The PDK used here is ASAP7 with modified .lib files: the timing, capacitance and power values were changed, while the .lef, .gds and wire RC files are unchanged. All results below are for the modified .lib, and differ from what the original PDK gives.

==> src/rtl/sdavinci_pkg.sv <==
// Shared definitions for the ifmap window read path.
//   SIZE, AW   : default lane count and per-lane address width
//   KMAX       : largest supported kernel size
//   state_t    : one-hot FSM encoding of ifm_window_rd
//   norm_ksize : maps a raw ksize input onto the supported 1..KMAX range
package sdavinci_pkg;

  localparam int SIZE = 8;
  localparam int AW   = 10;
  localparam int KMAX = 5;

  typedef enum logic [5:0] {
    IDLE = 6'b000001,
    LOAD = 6'b000010,
    CAPT = 6'b000100,
    SCAN = 6'b001000,
    REQ  = 6'b010000,
    DONE = 6'b100000
  } state_t;

  // A kernel size of 0 is meaningless; treat it as a 1x1 kernel.
  function automatic logic [2:0] norm_ksize(input logic [2:0] k);
    if (k == 3'd0) return 3'd1;
    if (k > 3'(KMAX)) return 3'(KMAX);
    return k;
  endfunction

endpackage

==> src/rtl/ifm_tap_counter.sv <==
// Kernel tap scanner: walks kr/kc over a ksize x ksize window, one tap per
// unstalled scan cycle, and accumulates the row offset (kr * tile_length)
// incrementally so no multiplier is needed.
//   clock, rst     : clock, async active-high reset
//   clear          : zero kr, kc and row_off (start of a group)
//   scan, stall    : a tap is taken when scan=1 and stall=0
//   ksize          : normalised kernel size, 1..KMAX
//   tile_length    : ifmap row pitch added to row_off per kernel row
//   kr, kc, row_off: current tap position
//   tap            : a tap is taken this cycle
//   first, last    : current tap is (0,0) / (ksize-1,ksize-1)
module ifm_tap_counter #(
  parameter int AW = 10
) (
  input  logic          clock,
  input  logic          rst,
  input  logic          clear,
  input  logic          scan,
  input  logic          stall,
  input  logic [2:0]    ksize,
  input  logic [5:0]    tile_length,
  output logic [2:0]    kr,
  output logic [2:0]    kc,
  output logic [AW-1:0] row_off,
  output logic          tap,
  output logic          first,
  output logic          last
);

  logic kc_end;

  assign tap    = scan & ~stall;
  assign kc_end = (kc == ksize - 3'd1);
  assign first  = (kr == 3'd0) && (kc == 3'd0);
  assign last   = kc_end && (kr == ksize - 3'd1);

  // NOTE: sequential state uses non-blocking assignments so every register
  // samples the pre-edge values of its neighbours.
  always_ff @(posedge clock or posedge rst) begin
    if (rst) begin
      kr      <= '0;
      kc      <= '0;
      row_off <= '0;
    end else if (clear) begin
      kr      <= '0;
      kc      <= '0;
      row_off <= '0;
    end else if (tap) begin
      if (last) begin
        kr      <= '0;
        kc      <= '0;
        row_off <= '0;
      end else if (kc_end) begin
        kc      <= '0;
        kr      <= kr + 3'd1;
        row_off <= row_off + AW'(tile_length);
      end else begin
        kc <= kc + 3'd1;
      end
    end
  end

endmodule

==> src/rtl/ifm_window_rd.sv <==
// Expands each group of SIZE window base addresses from ifm_addr_gen into
// ksize*ksize per-tap ifmap buffer read addresses, one tap per cycle for all
// lanes in parallel, requesting further groups until the generator flags the
// last one.
//   clock, rst      : clock, async active-high reset
//   base_address    : lane i base at [i*AW +: AW]
//   base_addr_valid : per-lane valid of the current group
//   addr_gen_done   : rising edge (in IDLE) starts a tile
//   ifmap_end       : current group is the tile's last
//   tile_length     : ifmap row pitch
//   ksize           : kernel size 1..5 (0 treated as 1)
//   rd_stall        : freeze the tap scan
//   tile_continue   : one-cycle request for the next group
//   rd_addr         : per-lane tap address, same packing as base_address
//   rd_valid        : per-lane tap valid
//   rd_first        : first tap of a group
//   rd_last         : last tap of a group
//   tile_done       : one-cycle pulse after the final tap of the tile
//   busy            : block is not idle
module ifm_window_rd #(
  parameter int SIZE = sdavinci_pkg::SIZE,
  parameter int AW   = sdavinci_pkg::AW
) (
  input  logic               clock,
  input  logic               rst,
  input  logic [SIZE*AW-1:0] base_address,
  input  logic [SIZE-1:0]    base_addr_valid,
  input  logic               addr_gen_done,
  input  logic               ifmap_end,
  input  logic [5:0]         tile_length,
  input  logic [2:0]         ksize,
  input  logic               rd_stall,
  output logic               tile_continue,
  output logic [SIZE*AW-1:0] rd_addr,
  output logic [SIZE-1:0]    rd_valid,
  output logic               rd_first,
  output logic               rd_last,
  output logic               tile_done,
  output logic               busy
);

  import sdavinci_pkg::*;

  state_t            state, state_nx;
  logic              adg_d;
  logic              first_grp;
  logic              end_l;
  logic [SIZE*AW-1:0] base_l;
  logic [SIZE-1:0]   valid_l;
  logic [5:0]        tl_l;
  logic [2:0]        ks_l;

  logic              tap, tap_first, tap_last;
  logic [2:0]        kr, kc;
  logic [AW-1:0]     row_off;
  logic [AW-1:0]     lane_sum [SIZE];

  ifm_tap_counter #(.AW(AW)) u_tap (
    .clock       (clock),
    .rst         (rst),
    .clear       (state == CAPT),
    .scan        (state == SCAN),
    .stall       (rd_stall),
    .ksize       (ks_l),
    .tile_length (tl_l),
    .kr          (kr),
    .kc          (kc),
    .row_off     (row_off),
    .tap         (tap),
    .first       (tap_first),
    .last        (tap_last)
  );

  always_ff @(posedge clock or posedge rst) begin
    if (rst) state <= IDLE;
    else     state <= state_nx;
  end

  // NOTE: state_nx is given its hold value before the case so no path
  // through the block leaves it unassigned and infers a latch.
  always_comb begin
    state_nx = state;
    unique case (state)
      IDLE:    if (addr_gen_done && !adg_d) state_nx = LOAD;
      LOAD:    state_nx = CAPT;
      CAPT:    state_nx = SCAN;
      SCAN:    if (tap && tap_last) state_nx = end_l ? DONE : REQ;
      REQ:     state_nx = CAPT;
      DONE:    state_nx = IDLE;
      default: state_nx = IDLE;
    endcase
  end

  assign tile_continue = (state == REQ);
  assign tile_done     = (state == DONE);
  assign busy          = (state != IDLE);

  // adg_d comes out of reset high so that an addr_gen_done already held high
  // across reset is not mistaken for a fresh rising edge.
  // NOTE: the group latches are few flops, not a RAM, so they take the
  // reset like any other register.
  always_ff @(posedge clock or posedge rst) begin
    if (rst) begin
      adg_d     <= 1'b1;
      first_grp <= 1'b0;
      end_l     <= 1'b0;
      base_l    <= '0;
      valid_l   <= '0;
      tl_l      <= '0;
      ks_l      <= 3'd1;
    end else begin
      adg_d <= addr_gen_done;
      if (state == LOAD) first_grp <= 1'b1;
      if (state == CAPT) begin
        first_grp <= 1'b0;
        base_l    <= base_address;
        valid_l   <= base_addr_valid;
        end_l     <= ifmap_end;
        if (first_grp) begin
          tl_l <= tile_length;
          ks_l <= norm_ksize(ksize);
        end
      end
    end
  end

  always_comb begin
    for (int i = 0; i < SIZE; i++) begin
      lane_sum[i] = base_l[i*AW +: AW] + row_off + AW'(kc);
    end
  end

  // Output register: one cycle behind the SCAN cycle that took the tap;
  // rd_addr holds between taps.
  always_ff @(posedge clock or posedge rst) begin
    if (rst) begin
      rd_addr  <= '0;
      rd_valid <= '0;
      rd_first <= 1'b0;
      rd_last  <= 1'b0;
    end else begin
      rd_valid <= tap ? valid_l : '0;
      rd_first <= tap & tap_first;
      rd_last  <= tap & tap_last;
      if (tap) begin
        for (int i = 0; i < SIZE; i++) begin
          rd_addr[i*AW +: AW] <= lane_sum[i];
        end
      end
    end
  end

endmodule

==> config.mk <==
export PLATFORM = asap7
export DESIGN_NAME = ifm_window_rd
export DESIGN_NICKNAME = d
export VERILOG_FILES = /design/src/rtl/sdavinci_pkg.sv /design/src/rtl/ifm_tap_counter.sv /design/src/rtl/ifm_window_rd.sv
export SDC_FILE = /design/constraint.sdc
export NUM_CORES = 1
export LEC_CHECK = 0
export BUFFER_PORTS_ARGS = -buffer_cell BUFx2_ASAP7_75t_R
export CAP_MARGIN = 25
export CORE_MARGIN = 2.5
export CORE_UTILIZATION = 25
export CORNER = TC
export DETAILED_ROUTE_END_ITERATION = 6
export PLACE_DENSITY = 0.52
export SLEW_MARGIN = 20
export SYNTH_ARGS = -nofsm -noshare
export SYNTH_HDL_FRONTEND = slang
export SYNTH_SLANG_ARGS = --single-unit
export TC_NLDM_LIB_FILES = /design/modified/asap7sc7p5t_AO_RVT_TT_nldm_211120.lib /design/modified/asap7sc7p5t_INVBUF_RVT_TT_nldm_220122.lib /design/modified/asap7sc7p5t_OA_RVT_TT_nldm_211120.lib /design/modified/asap7sc7p5t_SIMPLE_RVT_TT_nldm_211120.lib /design/modified/asap7sc7p5t_SEQ_RVT_TT_nldm_220123.lib
==> constraint.sdc <==
# times in ps, capacitances in fF
create_clock -name clock -period 2880 [get_ports clock]
set_input_delay 288 -clock clock [delete_from_list [all_inputs] [get_ports clock]]
set_output_delay 288 -clock clock [all_outputs]
set_load 1 [all_outputs]
==> asap7_excerpts/config.mk <==
# Some lines of asap7/config.mk
# The design's config.mk overrides what is set with ?=.
export DONT_USE_CELLS          = *x1p*_ASAP7* *xp*_ASAP7*
export DONT_USE_CELLS          += SDF* ICG*
export MIN_ROUTING_LAYER       ?= M2
export MIN_CLK_ROUTING_LAYER   ?= M4
export MAX_ROUTING_LAYER       ?= M7
==> asap7_excerpts/tech.lef <==
# Some lines of asap7/lef/asap7_tech_1x_201209.lef
LAYER M1
  TYPE ROUTING ;
  DIRECTION VERTICAL ;
  PITCH 0.036 ;
  WIDTH 0.018 ;
END M1
LAYER M2
  TYPE ROUTING ;
  DIRECTION HORIZONTAL ;
  WIDTH 0.018 ;
  PITCH 0.045 0.036 ;
END M2
LAYER M3
  TYPE ROUTING ;
  DIRECTION VERTICAL ;
  PITCH 0.036 ;
  WIDTH 0.018 ;
END M3
LAYER M4
  TYPE ROUTING ;
  DIRECTION HORIZONTAL ;
  PITCH 0.048 ;
  WIDTH 0.024 ;
END M4
LAYER M5
  TYPE ROUTING ;
  DIRECTION VERTICAL ;
  PITCH 0.048 ;
  WIDTH 0.024 ;
END M5
LAYER M6
  TYPE ROUTING ;
  DIRECTION HORIZONTAL ;
  PITCH 0.064 ;
  WIDTH 0.032 ;
END M6
LAYER M7
  TYPE ROUTING ;
  DIRECTION VERTICAL ;
  PITCH 0.064 ;
  WIDTH 0.032 ;
  TYPE ROUTING ;
  DIRECTION VERTICAL ;
END M7
# Some lines of asap7/lef/asap7sc7p5t_28_R_1x_220121a.lef
SITE asap7sc7p5t
  CLASS CORE ;
  SIZE 0.054 BY 0.270 ;
END asap7sc7p5t
==> asap7_excerpts/setRC.tcl <==
# Some lines of asap7/setRC.tcl
# kohm/um and fF/um, for estimates until the routed wires are extracted.
set_layer_rc -layer M2 -resistance 4.62311E-02 -capacitance 1.84542E-01
set_layer_rc -layer M3 -resistance 3.63251E-02 -capacitance 1.53955E-01
set_layer_rc -layer M4 -resistance 2.03083E-02 -capacitance 1.89434E-01
set_layer_rc -layer M5 -resistance 1.93005E-02 -capacitance 1.71593E-01
set_layer_rc -layer M6 -resistance 1.18619E-02 -capacitance 1.76146E-01
set_layer_rc -layer M7 -resistance 1.25311E-02 -capacitance 1.47030E-01
set_wire_rc -signal -resistance 3.23151E-02 -capacitance 1.73323E-01
set_wire_rc -clock -resistance 5.13971E-02 -capacitance 1.44549E-01
==> asap7_excerpts/modified/cells.lib <==
/* modified .lib: these are not the original PDK's values */
/* An excerpt, not the whole library; the values are the modified ones that the flow read. Cells:
   for some kinds of gate, the type with the most total area after synthesis of the first run. Some
   cells of the worst setup path after synthesis of the first run are included. Some of that path's
   arcs have their delay table, with only the index points near the path's slews and loads. Of an
   arc's conditions, only those that set its delay on the path are kept. Further tables are
   examples, with their first few index points only. Units and nominal conditions, the same in each
   file, are given once. Everything else is left out. */
/* /design/modified/asap7sc7p5t_AO_RVT_TT_nldm_211120.lib (modified) */
library (asap7sc7p5t_AO_RVT_TT_nldm_211120) {
  delay_model : table_lookup;
  capacitive_load_unit (1,ff);
  leakage_power_unit : "1pW";
  time_unit : "1ps";
  voltage_unit : "1V";
  nom_voltage : 0.7;
  lu_table_template (delay_template_7x7_x1) {
    variable_1 : input_net_transition;
    variable_2 : total_output_net_capacitance;
  }
  cell (AO21x1_ASAP7_75t_R) {
    area : 0.08748;
    leakage_power () {
      value : 165.013;
    }
    pin (Y) {
      direction : output;
      function : "(A1 * A2) + (B)";
      max_capacitance : 46.08;
      timing () {
        related_pin : "A2";
        timing_sense : positive_unate;
        timing_type : combinational;
        cell_rise (delay_template_7x7_x1) {
          index_1 ("5, 10");
          index_2 ("0.72, 1.44, 2.88");
          values ( \
            "16.8038, 20.1051, 26.1078", \
            "18.3292, 21.6238, 27.6304" \
          );
        }
      }
    }
    pin (A1) {
      direction : input;
      capacitance : 0.43926;
    }
    pin (A2) {
      direction : input;
      capacitance : 0.450316;
    }
    pin (B) {
      direction : input;
      capacitance : 0.450882;
    }
  }
}
/* /design/modified/asap7sc7p5t_INVBUF_RVT_TT_nldm_220122.lib (modified) */
library (asap7sc7p5t_INVBUF_RVT_TT_nldm_211120) {
  lu_table_template (delay_template_7x7_x1) {
    variable_1 : input_net_transition;
    variable_2 : total_output_net_capacitance;
  }
  cell (BUFx2_ASAP7_75t_R) {
    area : 0.0729;
    leakage_power () {
      value : 156.89;
    }
    pin (Y) {
      direction : output;
      function : "A";
      max_capacitance : 92.16;
      timing () {
        related_pin : "A";
        timing_sense : positive_unate;
        timing_type : combinational;
        cell_rise (delay_template_7x7_x1) {
          index_1 ("5, 10");
          index_2 ("1.44, 2.88, 5.76");
          values ( \
            "12.3402, 14.7562, 19.1099", \
            "13.6355, 16.0008, 20.4342" \
          );
        }
      }
    }
    pin (A) {
      direction : input;
      capacitance : 0.641135;
    }
  }
  cell (INVx1_ASAP7_75t_R) {
    area : 0.04374;
    leakage_power () {
      value : 83.9004;
    }
    pin (Y) {
      direction : output;
      function : "!A";
      max_capacitance : 46.08;
      timing () {
        related_pin : "A";
        timing_sense : negative_unate;
        timing_type : combinational;
        cell_rise (delay_template_7x7_x1) {
          index_1 ("20, 40, 80");
          index_2 ("1.44, 2.88, 5.76, 11.52, 23.04, 46.08");
          values ( \
            "16.7955, 23.2811, 35.7033, 60.546, 110.557, 210.266", \
            "22.7685, 31.0597, 43.9581, 68.7643, 118.578, 218.67", \
            "30.9356, 42.6148, 59.7516, 85.7485, 135.333, 234.868" \
          );
        }
      }
    }
    pin (A) {
      direction : input;
      capacitance : 0.712917;
    }
  }
}
/* /design/modified/asap7sc7p5t_OA_RVT_TT_nldm_211120.lib (modified) */
library (asap7sc7p5t_OA_RVT_TT_nldm_211120) {
  lu_table_template (delay_template_7x7_x1) {
    variable_1 : input_net_transition;
    variable_2 : total_output_net_capacitance;
  }
  power_lut_template (power_template_7x7_x1) {
    variable_1 : input_transition_time;
    variable_2 : total_output_net_capacitance;
  }
  cell (OA21x2_ASAP7_75t_R) {
    area : 0.10206;
    leakage_power () {
      value : 218.721;
    }
    pin (Y) {
      direction : output;
      function : "(A1 * B) + (A2 * B)";
      max_capacitance : 92.16;
      timing () {
        related_pin : "A2";
        timing_sense : positive_unate;
        timing_type : combinational;
        cell_fall (delay_template_7x7_x1) {
          index_1 ("5, 10, 20, 40, 80");
          index_2 ("1.44, 2.88, 5.76");
          values ( \
            "24.6996, 28.291, 34.2608", \
            "26.1173, 29.7204, 35.6753", \
            "29.3939, 32.9957, 38.9658", \
            "35.6533, 39.2758, 45.2712", \
            "44.6463, 48.4918, 54.698" \
          );
        }
      }
      internal_power () {
        related_pin : "B";
        when : "(!A1 * A2)";
        rise_power (power_template_7x7_x1) {
          index_1 ("5, 10, 20");
          index_2 ("1.44, 2.88, 5.76");
          values ( \
            "0.113277, 0.118751, 0.124305", \
            "0.110862, 0.116171, 0.121867", \
            "0.108133, 0.110591, 0.116777" \
          );
        }
      }
    }
    pin (A1) {
      direction : input;
      capacitance : 0.432654;
    }
    pin (A2) {
      direction : input;
      capacitance : 0.456215;
    }
    pin (B) {
      direction : input;
      capacitance : 0.44667;
    }
  }
}
/* /design/modified/asap7sc7p5t_SIMPLE_RVT_TT_nldm_211120.lib (modified) */
library (asap7sc7p5t_SIMPLE_RVT_TT_nldm_211120) {
  lu_table_template (delay_template_7x7_x1) {
    variable_1 : input_net_transition;
    variable_2 : total_output_net_capacitance;
  }
  power_lut_template (power_template_7x7_x1) {
    variable_1 : input_transition_time;
    variable_2 : total_output_net_capacitance;
  }
  cell (AND2x2_ASAP7_75t_R) {
    area : 0.08748;
    leakage_power () {
      value : 262.125;
    }
    pin (Y) {
      direction : output;
      function : "(A * B)";
      max_capacitance : 92.16;
      timing () {
        related_pin : "A";
        timing_sense : positive_unate;
        timing_type : combinational;
        cell_rise (delay_template_7x7_x1) {
          index_1 ("5, 10, 20");
          index_2 ("1.44, 2.88, 5.76");
          values ( \
            "20.2102, 23.937, 30.4119", \
            "21.47, 25.1856, 31.6854", \
            "23.8711, 27.5802, 34.0634" \
          );
        }
      }
    }
    pin (A) {
      direction : input;
      capacitance : 0.386661;
    }
    pin (B) {
      direction : input;
      capacitance : 0.421058;
    }
  }
  cell (FAx1_ASAP7_75t_R) {
    area : 0.20412;
    leakage_power () {
      value : 420.134;
    }
    pin (CON) {
      direction : output;
      function : "(!A * !B) + (!A * !CI) + (!B * !CI)";
      max_capacitance : 46.08;
    }
    pin (SN) {
      direction : output;
      function : "(A * B * !CI) + (A * !B * CI) + (!A * B * CI) + (!A * !B * !CI)";
      max_capacitance : 46.08;
      timing () {
        related_pin : "B";
        timing_sense : non_unate;
        timing_type : combinational;
        cell_fall (delay_template_7x7_x1) {
          index_1 ("40, 80, 160");
          index_2 ("1.44, 2.88");
          values ( \
            "70.2802, 101.297", \
            "84.5073, 116.876", \
            "105.099, 142.426" \
          );
        }
      }
    }
    pin (A) {
      direction : input;
      capacitance : 1.60772;
    }
    pin (B) {
      direction : input;
      capacitance : 1.7571;
    }
    pin (CI) {
      direction : input;
      capacitance : 1.31512;
    }
  }
  cell (NAND2x1_ASAP7_75t_R) {
    area : 0.08748;
    leakage_power () {
      value : 113.132;
    }
    pin (Y) {
      direction : output;
      function : "(!A) + (!B)";
      max_capacitance : 46.08;
      timing () {
        related_pin : "A";
        timing_sense : negative_unate;
        timing_type : combinational;
        cell_rise (delay_template_7x7_x1) {
          index_1 ("5, 10, 20");
          index_2 ("0.72, 1.44, 2.88");
          values ( \
            "6.95266, 8.93867, 12.8123", \
            "8.10197, 10.1532, 14.0139", \
            "10.553, 12.5655, 16.474" \
          );
        }
      }
    }
    pin (A) {
      direction : input;
      capacitance : 0.950576;
    }
    pin (B) {
      direction : input;
      capacitance : 0.950718;
    }
  }
  cell (NOR2x1_ASAP7_75t_R) {
    area : 0.08748;
    leakage_power () {
      value : 102.578;
    }
    pin (Y) {
      direction : output;
      function : "(!A * !B)";
      max_capacitance : 46.08;
      timing () {
        related_pin : "A";
        timing_sense : negative_unate;
        timing_type : combinational;
        cell_rise (delay_template_7x7_x1) {
          index_1 ("20, 40, 80");
          index_2 ("1.44, 2.88, 5.76");
          values ( \
            "19.2011, 25.7735, 38.7412", \
            "23.7043, 31.4535, 44.9703", \
            "29.8916, 39.6382, 55.6109" \
          );
        }
      }
    }
    pin (A) {
      direction : input;
      capacitance : 0.901224;
    }
    pin (B) {
      direction : input;
      capacitance : 0.915462;
    }
  }
  cell (OR2x2_ASAP7_75t_R) {
    area : 0.08748;
    leakage_power () {
      value : 219.272;
    }
    pin (Y) {
      direction : output;
      function : "(A) + (B)";
      max_capacitance : 92.16;
    }
    pin (A) {
      direction : input;
      capacitance : 0.425642;
    }
    pin (B) {
      direction : input;
      capacitance : 0.437442;
    }
  }
  cell (OR3x1_ASAP7_75t_R) {
    area : 0.08748;
    pin (Y) {
      direction : output;
      function : "(A) + (B) + (C)";
      max_capacitance : 46.08;
      timing () {
        related_pin : "C";
        timing_sense : positive_unate;
        timing_type : combinational;
        cell_fall (delay_template_7x7_x1) {
          index_1 ("5, 10");
          index_2 ("0.72, 1.44");
          values ( \
            "21.2501, 23.9671", \
            "22.0962, 24.8298" \
          );
        }
      }
    }
    pin (A) {
      direction : input;
      capacitance : 0.496868;
    }
    pin (B) {
      direction : input;
      capacitance : 0.464572;
    }
    pin (C) {
      direction : input;
      capacitance : 0.464812;
    }
  }
  cell (TIEHIx1_ASAP7_75t_R) {
    area : 0.04374;
    leakage_power () {
      value : 0.938211;
    }
    pin (H) {
      direction : output;
      function : "1";
    }
  }
  cell (XNOR2x2_ASAP7_75t_R) {
    area : 0.16038;
    leakage_power () {
      value : 260.191;
    }
    pin (Y) {
      direction : output;
      function : "(A * B) + (!A * !B)";
      max_capacitance : 92.16;
      timing () {
        related_pin : "B";
        timing_sense : negative_unate;
        timing_type : combinational;
        when : "!A";
        cell_rise (delay_template_7x7_x1) {
          index_1 ("5, 10, 20");
          index_2 ("1.44, 2.88, 5.76");
          values ( \
            "20.3046, 22.6824, 27.0073", \
            "21.4109, 23.7728, 28.0985", \
            "23.56, 25.9397, 30.2664" \
          );
        }
      }
      internal_power () {
        related_pin : "B";
        when : "!A";
        rise_power (power_template_7x7_x1) {
          index_1 ("5, 10");
          index_2 ("1.44, 2.88, 5.76");
          values ( \
            "0.53866, 0.547282, 0.555754", \
            "0.534305, 0.54257, 0.550732" \
          );
        }
      }
    }
    pin (A) {
      direction : input;
      capacitance : 1.04074;
    }
    pin (B) {
      direction : input;
      capacitance : 1.00617;
    }
  }
}
/* /design/modified/asap7sc7p5t_SEQ_RVT_TT_nldm_220123.lib (modified) */
library (asap7sc7p5t_SEQ_RVT_TT_nldm_220123) {
  lu_table_template (delay_template_7x7) {
    variable_1 : input_net_transition;
    variable_2 : total_output_net_capacitance;
  }
  power_lut_template (passive_power_template_7x1) {
    variable_1 : input_transition_time;
  }
  cell (DFFASRHQNx1_ASAP7_75t_R) {
    area : 0.37908;
    leakage_power () {
      value : 487.658;
    }
    pin (QN) {
      direction : output;
      function : "IQN";
      max_capacitance : 46.08;
      timing () {
        related_pin : "CLK";
        timing_sense : non_unate;
        timing_type : rising_edge;
        cell_fall (delay_template_7x7) {
          index_1 ("5, 10");
          index_2 ("1.44, 2.88, 5.76");
          values ( \
            "50.5757, 58.478, 70.1614", \
            "52.0764, 59.9825, 71.6658" \
          );
        }
      }
    }
    pin (CLK) {
      direction : input;
      capacitance : 0.518447;
      internal_power () {
        when : "(!D * !RESETN * !SETN * !QN)";
        rise_power (passive_power_template_7x1) {
          index_1 ("5, 10");
          values ( \
            "0.226962, 0.224492" \
          );
        }
      }
    }
    pin (D) {
      direction : input;
      capacitance : 0.62908;
    }
    pin (RESETN) {
      direction : input;
      capacitance : 0.828565;
    }
    pin (SETN) {
      direction : input;
      capacitance : 1.20898;
    }
    ff (IQN,IQNN) {
      clear : "!SETN";
      clocked_on : "CLK";
      next_state : "!D";
      preset : "!RESETN";
    }
  }
}
# results with the modified .lib
* The excerpt's cells in the synthesized netlist of the first run
** Cells by type
- DFFASRHQNx1 :: number 212, area 80.365 µm²
- OA21x2 :: number 168, area 17.146 µm²
- XNOR2x2 :: number 103, area 16.519 µm²
- NAND2x1 :: number 144, area 12.597 µm²
- FAx1 :: number 45, area 9.185 µm²
- INVx1 :: number 175, area 7.654 µm²
- AO21x1 :: number 87, area 7.611 µm²
- BUFx2 :: number 70, area 5.103 µm²
- AND2x2 :: number 56, area 4.899 µm²
- NOR2x1 :: number 56, area 4.899 µm²
- OR2x2 :: number 37, area 3.237 µm²
- OR3x1 :: number 17, area 1.487 µm²
- TIEHIx1 :: number 1, area 0.044 µm²
- other types (25) :: number 214, area 28.402 µm²
- all cells :: number 1385, area 199.148 µm²

* Cell delays on the worst setup path before layout of the first run
OpenSTA, ideal clock, no wires.
** Start of the path
- Path kind :: register to register
- Clock arrival at the launching flip-flop :: 0.0 ps
** Arcs
- DFFASRHQNx1 :: timing arc CLK->QN, edges rise->fall, input slew 0.0 ps, load capacitance 4.65 fF, cell delay 64.1 ps
- INVx1 :: timing arc A->Y, edges fall->rise, input slew 43.0 ps, load capacitance 13.18 fF, cell delay 77.2 ps
- FAx1 :: timing arc B->SN, edges rise->fall, input slew 130.2 ps, load capacitance 1.89 fF, cell delay 108.4 ps
- NOR2x1 :: timing arc A->Y, edges fall->rise, input slew 69.8 ps, load capacitance 1.60 fF, cell delay 29.4 ps
- FAx1 :: timing arc A->CON, edges rise->fall, input slew 36.1 ps, load capacitance 2.57 fF, cell delay 38.4 ps
- INVx1 :: timing arc A->Y, edges fall->rise, input slew 64.6 ps, load capacitance 2.56 fF, cell delay 35.8 ps
- FAx1 :: timing arc A->CON, edges rise->fall, input slew 41.9 ps, load capacitance 2.79 fF, cell delay 41.5 ps
- OA21x2 :: timing arc A2->Y, edges fall->fall, input slew 75.8 ps, load capacitance 0.46 fF, cell delay 41.1 ps
- OA21x2 :: timing arc A2->Y, edges fall->fall, input slew 10.8 ps, load capacitance 0.46 fF, cell delay 24.0 ps
- OR3x1 :: timing arc C->Y, edges fall->fall, input slew 9.1 ps, load capacitance 0.44 fF, cell delay 20.9 ps
- OA21x2 :: timing arc B->Y, edges fall->fall, input slew 8.3 ps, load capacitance 1.47 fF, cell delay 18.9 ps
- OA22x2 :: timing arc B2->Y, edges fall->fall, input slew 11.9 ps, load capacitance 0.89 fF, cell delay 27.8 ps
- XNOR2x2 :: timing arc B->Y, edges fall->rise, input slew 10.6 ps, load capacitance 0.45 fF, cell delay 19.9 ps
- AO21x1 :: timing arc A2->Y, edges rise->rise, input slew 6.0 ps, load capacitance 0.63 fF, cell delay 16.7 ps
** End of the path
- Arrival :: 564.1 ps
- Required time :: 2863.2 ps
- Path slack :: 2299.1 ps

# results with the modified .lib
==> flow_summary.ini, run 1 <==
[clock_tree]
post-cts-setup-buffers = 0
numCtsBuffers = 15
clk_pin_slew_ps = 14
cts_tree = built
cts_sinks = 212
ctsHtreeMaxLevel = 1
cts_root_buffer = BUFx8
cts.path.max_buffers = 3
clkLatencyLatePin_ps = 62
postCtsHoldBufs = 0
cts_resized = 0

[timing]
period_minus_slack_ps = 654
whs_ps = 55.2
tightestPinTransition_ps = 216
rsz0062_at_grt = no
timing.final.crit_share_pct = 22.7
finalSetupViolCount = 0
max_freq_ghz = 1.53
drv_slew = 0
relSlewSlack_pct = 32.3
hold_violations = 0
setup_tns_ps = 0
finalClockSkew_ps = 7.41
setup_ws_ps = 2226

[job]
maxCapViolations = 0

[hold_path]
hp-class = flop to flop
hold_path_depth = 1
hold_start = valid_l[6]
hold_path_end = rd_valid[6]

[die]
die_w_um = 33.2
die_area_um2 = 1100
fp.coreArea_um2 = 782
chipHeight_um = 33.2
fp-row-count = 103
io_pins = 195
floorplan.initialDensity_pct = 25.5

[placement]
pre_cts_ws_ps = 2229
gp_congestion = 0.532
place_area_um2 = 226
io_buffers = 194
dp_hpwl_mm = 3.91

[layout]
synthToLayoutAreaGrowth_pct = 17.1
diodes = 0
fin_area_um2 = 233
utilization_pct = 29.8
final_nets = 1899
drive_gt1_share_pct = 40.8

[logic_synthesis]
syn_avg_cell_area_um2 = 0.144
seq_area_frac_synth_pct = 40.4
synth_area_um2 = 199
ys.flop_type = DFFASRHQNx1
synth_common_cells = DFFASRHQNx1, INVx1, OA21x2
synthesis.instances = 1385
synthArstFlopShare_pct = 100
yosysUniqueCellTypes = 38
synth_most_common_cell = DFFASRHQNx1
synthTopCellsByArea = DFFASRHQNx1, OA21x2, XNOR2x2, NAND2x1, FAx1
yosysWarnings = 1
synth_top_area_share_pct = 40.4
synth_seq_cells = 212
synth_top_area_cell = DFFASRHQNx1

[routing]
drc = 0
routed_wl_mm = 5.25
wl_per_cell_um = 2.60
drt_iter0_drc = 230
wl_m3_mm = 2.45
vias_per_cell = 6.54
dr_wl_m4_um = 472
drt-pass1-iter-count = 4
vias = 13200
ant_nets = 0
wl_m2_mm = 2.02

[worst_setup_path]
max_stage_delay_ps = 128
critPathLaunchType = flop
worstPathMaxFanout = 9
crit_required_ps = 2922
crit_chain = INVx1, FAx1, NOR2x1, FAx1, INVx1, FAx1, OA21x2, OA21x2, OR3x1, OA21x2, OA22x2, XNOR2x2, AO21x1
crit_family = adder cells
critPathArrivalTime_ps = 696
critical_path_class = flop to flop
r2r_cells = 13
cp_slowest_cell = FAx1
rr_startpoint = u_tap.kc[1]
path_buf_inv = 2
rr_endpoint = rd_addr[68]
endpoint_kind = flop
rrSetupSlack_ps = 2226

[pwr]
power_density_nw_per_um2 = 1990
leakagePower_nw = 242
peakVddDrop_uv = 507

[global_route]
track_usage_pct = 5.60
grt_pass1_wl_mm = 7.65
grt_pass1_vias = 12200
globalRoute.totalOverflow = 0
grt_max_degree = 123

[status]
status = completed
==> cell type report <==
cell class                 count  area (um^2)
sequential                   212         80.4
clock inverter                 6        0.744
tap                          258         7.52
timing repair buffer         210         16.9
multi-input combinational    923          106
clock buffer                  19         4.90
tie                          212         9.27
fill                        3664          549
inverter                     178         7.87
==> power breakdown <==
group / leakage (nW) / total (W) / internal (W) / switching (W)
Sequential: 57.5 / 0.000142 / 0.000104 / 0.0000375
Clock: 9.70 / 0.0000623 / 0.0000250 / 0.0000373
Combinational: 175 / 0.000260 / 0.000146 / 0.000114
Total: 242 / 0.000464 / 0.000275 / 0.000189
==> logic make-up (layout without fill, tap and decap cells) <==
kind of cell	after synthesis	after routing	synth area share, %
and+or+nand+nor	350	350	15.6
AOI/OAI and AO/OA	332	332	17.6
buffers and inverters	249	413	6.57
DFF	212	212	40.4
xor gates and xnor gates	161	161	13.0
adders and majority gates	80	80	6.92
other	1	212	0.0220
==> worst max-delay path by stage <==
stage                 from     endpoint  slack [ps]  cells after the start
3_5_place_dp   u_tap.kc[1]  rd_addr[68]        2229                     13
2_1_floorplan          rst        adg_d        1626                      1
6_report       u_tap.kc[1]  rd_addr[68]        2226                     13
5_1_grt        u_tap.kc[1]  rd_addr[58]        2193                     13
3_3_place_gp   u_tap.kc[1]  rd_addr[58]        2239                     13
4_1_cts        u_tap.kc[1]  rd_addr[68]        2228                     13
==> through the flow <==
step | std cells | total power (W)
2_1_floorplan | 1596 | 0.000367
3_3_place_gp | 1989 | 0.000404
3_5_place_dp | 1989 | 0.000406
4_1_cts | 2014 | 0.000470
5_1_grt | 2018 | 0.000487
6_report | 2018 | 0.000464
==> cells in the final DEF, fill, tap and decap left out, types with 35 or more instances in the layout <==
| cell | count |
|---|---|
| BUFx2 | 196 |
| NOR2x1 | 56 |
| FAx1 | 45 |
| OR2x2 | 37 |
| XNOR2x2 | 103 |
| AO21x1 | 87 |
| OA21x2 | 168 |
| DFFASRHQNx1 | 212 |
| NAND2x1 | 144 |
| AND2x2 | 56 |
| MAJx2 | 35 |
| INVx1 | 174 |
| XOR2x2 | 57 |
| TIEHIx1 | 212 |
==> metal layers <==
layer / GRT usage, % / vias up / part of all wire [%]
M1: - / 4843 / -
M2: 12.0 / 7655 / 39
M3: 11.0 / 535 / 47
M4: 2.35 / 172 / 9.0
M5: 2.05 / 2 / 5.8
M6: 0 / 0 / 0
M7: 0 / - / 0
==> sequential cells by signal, summed over array words and instances, names as in the netlist <==
name,count
adg_d,1
first_grp,1
base_l,80
u_tap.row_off,10
ks_l,3
valid_l,8
end_l,1
tl_l,6
u_tap.kr,3
state,6
rd_last,1
u_tap.kc,3
rd_addr,80
rd_valid,8
rd_first,1
(Power assumes the default switching activity.)
==> inputs of run 2 (changes only) <==
ABC_AREA = 1   (was not set)
clock period = 620 ps   (was 2880 ps; I/O delays follow)
# results with the modified .lib
==> flow_summary.ini, run 2 <==
[worst_setup_path]
critPathLaunchType = flop
crit_required_ps = 660
rrSetupSlack_ps = 124
endpoint_kind = flop
critical_path_class = flop to flop
cp_slowest_cell = DFFASRHQNx1
max_stage_delay_ps = 74
crit_top_cell = FAx1
crit_chain = INVx2, BUFx3, FAx1, NOR2x1, FAx1, INVx1, FAx1, INVx1, AND2x2, AO21x1, XNOR2x1, AOI21x1
worstPathMaxFanout = 6
critPathArrivalTime_ps = 536

[timing]
hold_violations = 0
setup_ws_ps = 124
max_freq_ghz = 2.02
tightestPinTransition_ps = 196
finalClockSkew_ps = 5.68
setup_tns_ps = 0
rsz0062_at_grt = no
timing.final.crit_share_pct = 80.0
period_minus_slack_ps = 496
drv_slew = 0
finalSetupViolCount = 0
relSlewSlack_pct = 38.6

[clock_tree]
post-cts-setup-buffers = 0
clk_pin_slew_ps = 13
cts_sinks = 212
clkLatencyLatePin_ps = 61
cts_root_buffer = BUFx8
ctsHtreeMaxLevel = 1
cts_resized = 0
postCtsHoldBufs = 1
cts.path.max_buffers = 3
numCtsBuffers = 15
cts_tree = built

[layout]
synthToLayoutAreaGrowth_pct = 16.9
final_nets = 2031
fin_area_um2 = 240
diodes = 0
largestRegisters = base_l (80), rd_addr (80), u_tap.row_off (10)
final_common_cell = INVx1
utilization_pct = 29.6
drive_gt1_share_pct = 25.5
fin_cells = 2155
final_cell_mix = INVx1, DFFASRHQNx1, TIEHIx1

[logic_synthesis]
ys.flop_type = DFFASRHQNx1
synth_common_cells = INVx1, DFFASRHQNx1, NAND2x1
yosysWarnings = 1
synth_top_area_cell = DFFASRHQNx1
synth_comb_area_leader = simple AND/OR/NAND/NOR gates
synthTopCellsByArea = DFFASRHQNx1, XOR2x2, NAND2x1, NOR2x1, AO21x1
synth_xor_xnor_area_share_pct = 12.7
synth_area_um2 = 205
yosys.area_share.simple_pct = 21.9
synth_top_area_share_pct = 39.2
synthAdderAreaFrac_pct = 4.48
syn_avg_cell_area_um2 = 0.137
synthesis.instances = 1495
synth_seq_cells = 212
seq_area_frac_synth_pct = 39.2
synth_compound_area_share_pct = 13.3
synthArstFlopShare_pct = 100
yosysUniqueCellTypes = 36
synth_most_common_cell = INVx1

[global_route]
grt_max_degree = 121
grt_pass1_wl_mm = 7.58
globalRoute.totalOverflow = 0
track_usage_pct = 5.40
grt_pass1_vias = 12300

[routing]
vias_per_cell = 6.11
drt-pass1-iter-count = 4
vias = 13200
ant_nets = 0
drc = 0
drt_iter0_drc = 210
routed_wl_mm = 5.17
wl_per_cell_um = 2.40

[job]
maxCapViolations = 0

[die]
floorplan.initialDensity_pct = 25.3
die_w_um = 33.6
chipHeight_um = 33.6
io_pins = 195
fp.coreArea_um2 = 810
die_area_um2 = 1130
fp-row-count = 105

[placement]
pre_cts_ws_ps = 118
gp_congestion = 0.552
io_buffers = 194
dp_hpwl_mm = 3.97
place_area_um2 = 232
dpl.cell_count = 2126

[pwr]
peakVddDrop_uv = 2640
leakagePower_nw = 225
power_density_nw_per_um2 = 13400

[hold_path]
hp-class = input pin to asynchronous set/reset pin

[status]
status = completed
==> run 2: per-stage QoR <==
| stage | total power [W] | hold slack (ps) |
|---|---|---|
| floorplan | 0.00267 | 48.2 |
| global placement | 0.00294 | 50.2 |
| detailed placement | 0.00295 | 50.5 |
| CTS | 0.00326 | 4.57 |
| global route | 0.00339 | 0.616 |
| finish | 0.00322 | 6.55 |
==> run 2: path summary, 6_finish.rpt <==
check,end,from,depth (start not counted)
worst max-delay path,rd_addr[16],u_tap.kc[1],12
worst min-delay path,base_l[59],rst,2
worst max register to register,rd_addr[16],u_tap.kc[1],12
worst min register to register,rd_addr[68],rd_addr[68],1
max in group asynchronous,base_l[18],rst,4
min in group clock,adg_d,addr_gen_done,2
==> run 2: power by group <==
part / leakage (nW) / switching, W / total (W) / internal [W]
logic: 154 / 0.00118 / 0.00221 / 0.00103
registers: 60.0 / 0.000168 / 0.000706 / 0.000538
clock network: 10.5 / 0.000176 / 0.000301 / 0.000125
==> run 2: kinds of logic after synthesis <==
family	count (synthesis)
flip-flops	212
XOR/XNOR	159
AO/OA/AOI/OAI	271
adder cells (fa/ha/maj)	45
buffers and inverters	320
AND/OR/NAND/NOR	487
other	1
==> run 2: routing by layer <==
metal  wire (um)  global-route usage [%]  vias up  share of wire [%]
M6             0                       0        0                  0
M3          2460                    10.9      529                 48
M7             0                       0        -                  0
M5           334                    2.21        2                6.5
M2          1910                    11.2     7499                 37
M1             -                       -     4959                  -
M4           461                    2.07      176                8.9
==> run 2: layout make-up <==
| type | count | area (um^2) |
|---|---|---|
| Fill cell | 3795 | 570 |
| Tap cell | 263 | 7.67 |
| Timing Repair Buffer | 216 | 17.2 |
| Clock buffer | 20 | 5.28 |
| Tie cell | 212 | 9.27 |
| Clock inverter | 5 | 0.539 |
| Sequential cell | 212 | 80.4 |
| Multi-Input combinational cell | 962 | 107 |
| Inverter | 265 | 12.0 |
==> run 2: worst max-delay path: cells and delay by family, from the launching register on <==
kind                       cells  cell delay [ps]
xor gates and xnor gates       1               16
AOI/OAI and AO/OA              2               36
buffers and inverters          4              133
and+or+nand+nor                2               67
DFF                            1               74
adders and majority gates      3              145
==> inputs of run 3 (changes only) <==
PLACE_DENSITY = 0.53   (was 0.52)
clock period = 450 ps   (was 620 ps; I/O delays follow)
# results with the modified .lib
==> flow_summary.ini, run 3 (synthesis results as in run 2) <==
[global_route]
grt_pass1_wl_mm = 7.69
track_usage_pct = 5.43
grt_max_degree = 97
globalRoute.totalOverflow = 0
grt_pass1_vias = 12800

[timing]
timing.final.crit_share_pct = 94.7
setup_tns_ps = 0
tightestPinTransition_ps = 214
max_freq_ghz = 2.35
rsz0062_at_grt = no
period_minus_slack_ps = 426
finalClockSkew_ps = 6.22
relSlewSlack_pct = 33.1
finalSetupViolCount = 0
hold_violations = 0
drv_slew = 0
setup_ws_ps = 23.9

[clock_tree]
clkLatencyLatePin_ps = 62
cts_root_buffer = BUFx8
cts_sinks = 212
clk_pin_slew_ps = 13
cts_tree = built
cts.path.max_buffers = 3
numCtsBuffers = 14
ctsHtreeMaxLevel = 1

[die]
fp.coreArea_um2 = 810
io_pins = 195
die_area_um2 = 1130
die_w_um = 33.6
fp-row-count = 105
chipHeight_um = 33.6
floorplan.initialDensity_pct = 25.3

[routing]
ant_nets = 0
routed_wl_mm = 5.22
vias = 13600
drt_iter0_drc = 251
vias_per_cell = 5.99
drt-pass1-iter-count = 4
drc = 0
wl_per_cell_um = 2.30

[placement]
dp_hpwl_mm = 4.09
gp_congestion = 0.548
pre_cts_ws_ps = -21.5
place_area_um2 = 234
io_buffers = 194
dpl.cell_count = 2137

[layout]
final_nets = 2142
final_cell_mix = BUFx2, INVx1, DFFASRHQNx1, TIEHIx1, NAND2x1
num-fill-cells = 3860
fin_area_um2 = 247
largestRegisters = base_l (80), rd_addr (80), u_tap.row_off (10)
drive_gt1_share_pct = 29.6
synthToLayoutAreaGrowth_pct = 20.5
final_common_cell = BUFx2
diodes = 0
fin_cells = 2264

[worst_setup_path]
max_stage_delay_ps = 61
worstPathMaxFanout = 8
critPathArrivalTime_ps = 472
critical_path_class = flop to flop
rrSetupSlack_ps = 24
crit_chain = INVx3, FAx1, BUFx3, NOR2x1, FAx1, INVx1, FAx1, NOR2x1, AO21x1, XOR2x2, AO21x1
cp_slowest_cell = DFFASRHQNx1
endpoint_kind = flop
crit_required_ps = 495
critPathLaunchType = flop
crit_top_cell = FAx1

[status]
status = completed

[pwr]
leakagePower_nw = 232
peakVddDrop_uv = 4620
power_density_nw_per_um2 = 18000
power.total_w = 0.00445

[job]
maxCapViolations = 0

[hold_path]
hp-class = input pin to flop
[run 3: worst paths after layout]
path / cells after the start / endpoint / start
max reg2reg: 11 / rd_addr[26] / u_tap.row_off[1]
min: 2 / tl_l[0] / tile_length[0]
max: 11 / rd_addr[26] / u_tap.row_off[1]
min in group asynchronous: 3 / base_l[59] / rst
max in group asynchronous: 5 / base_l[19] / rst
min reg2reg: 1 / rd_addr[51] / rd_addr[51]
[run 3: where the power goes]
group / switching, W / internal, W / leakage [nW] / total, W
Sequential: 0.000221 / 0.000741 / 60.0 / 0.000962
Combinational: 0.00165 / 0.00145 / 163 / 0.00311
Clock: 0.000222 / 0.000158 / 9.03 / 0.000380
Total: 0.00210 / 0.00235 / 232 / 0.00445
[run 3: metrics by stage]
| step | utilization, % | hold slack, ps |
|---|---|---|
| global placement | 28.8 | 48.3 |
| detailed placement | 28.8 | 48.5 |
| floorplan | - | 36.0 |
| CTS | 30.3 | 0.100 |
| finish | 30.5 | 3.93 |
| global route | 30.5 | 0.542 |
[run 3: final cells by class]
type | instances | area [um^2] | area share, %
multi-input combinational | 962 | 107 | 43.5
sequential | 212 | 80.4 | 32.5
timing repair buffer | 328 | 25.2 | 10.2
inverter | 265 | 12.0 | 4.87
tie | 212 | 9.27 | 3.75
tap | 263 | 7.67 | 3.11
clock buffer | 21 | 5.07 | 2.05
clock inverter | 1 | 0.0729 | 0.0295
[run 3: routing by layer]
layer  up-vias  track usage (%)  wire (um)
M1        5179                -          -
M2        7659             11.4       1950
M3         558             11.4       2580
M4         160             1.91        453
M5           4             1.63        238
M6           0                0          0
M7           -                0          0
[run 3: timing repair]
action	4_1_cts	5_1_grt
hold buffers	93	2
hold endpoints to repair	93	12
setup buffers	2	7
pin swaps	4	5
endpoints found under the setup margin	5	7
resized for setup	1	0
gates cloned	0	0
[run 3: worst max-delay path: cells and delay by family, from the launching register on]
family / cells / cell delay [ps]
AND/OR/NAND/NOR: 2 / 48
adder cells (fa/ha/maj): 3 / 141
buffers and inverters: 3 / 89
flip-flops: 1 / 61
AO/OA/AOI/OAI: 2 / 46
XOR/XNOR: 1 / 23
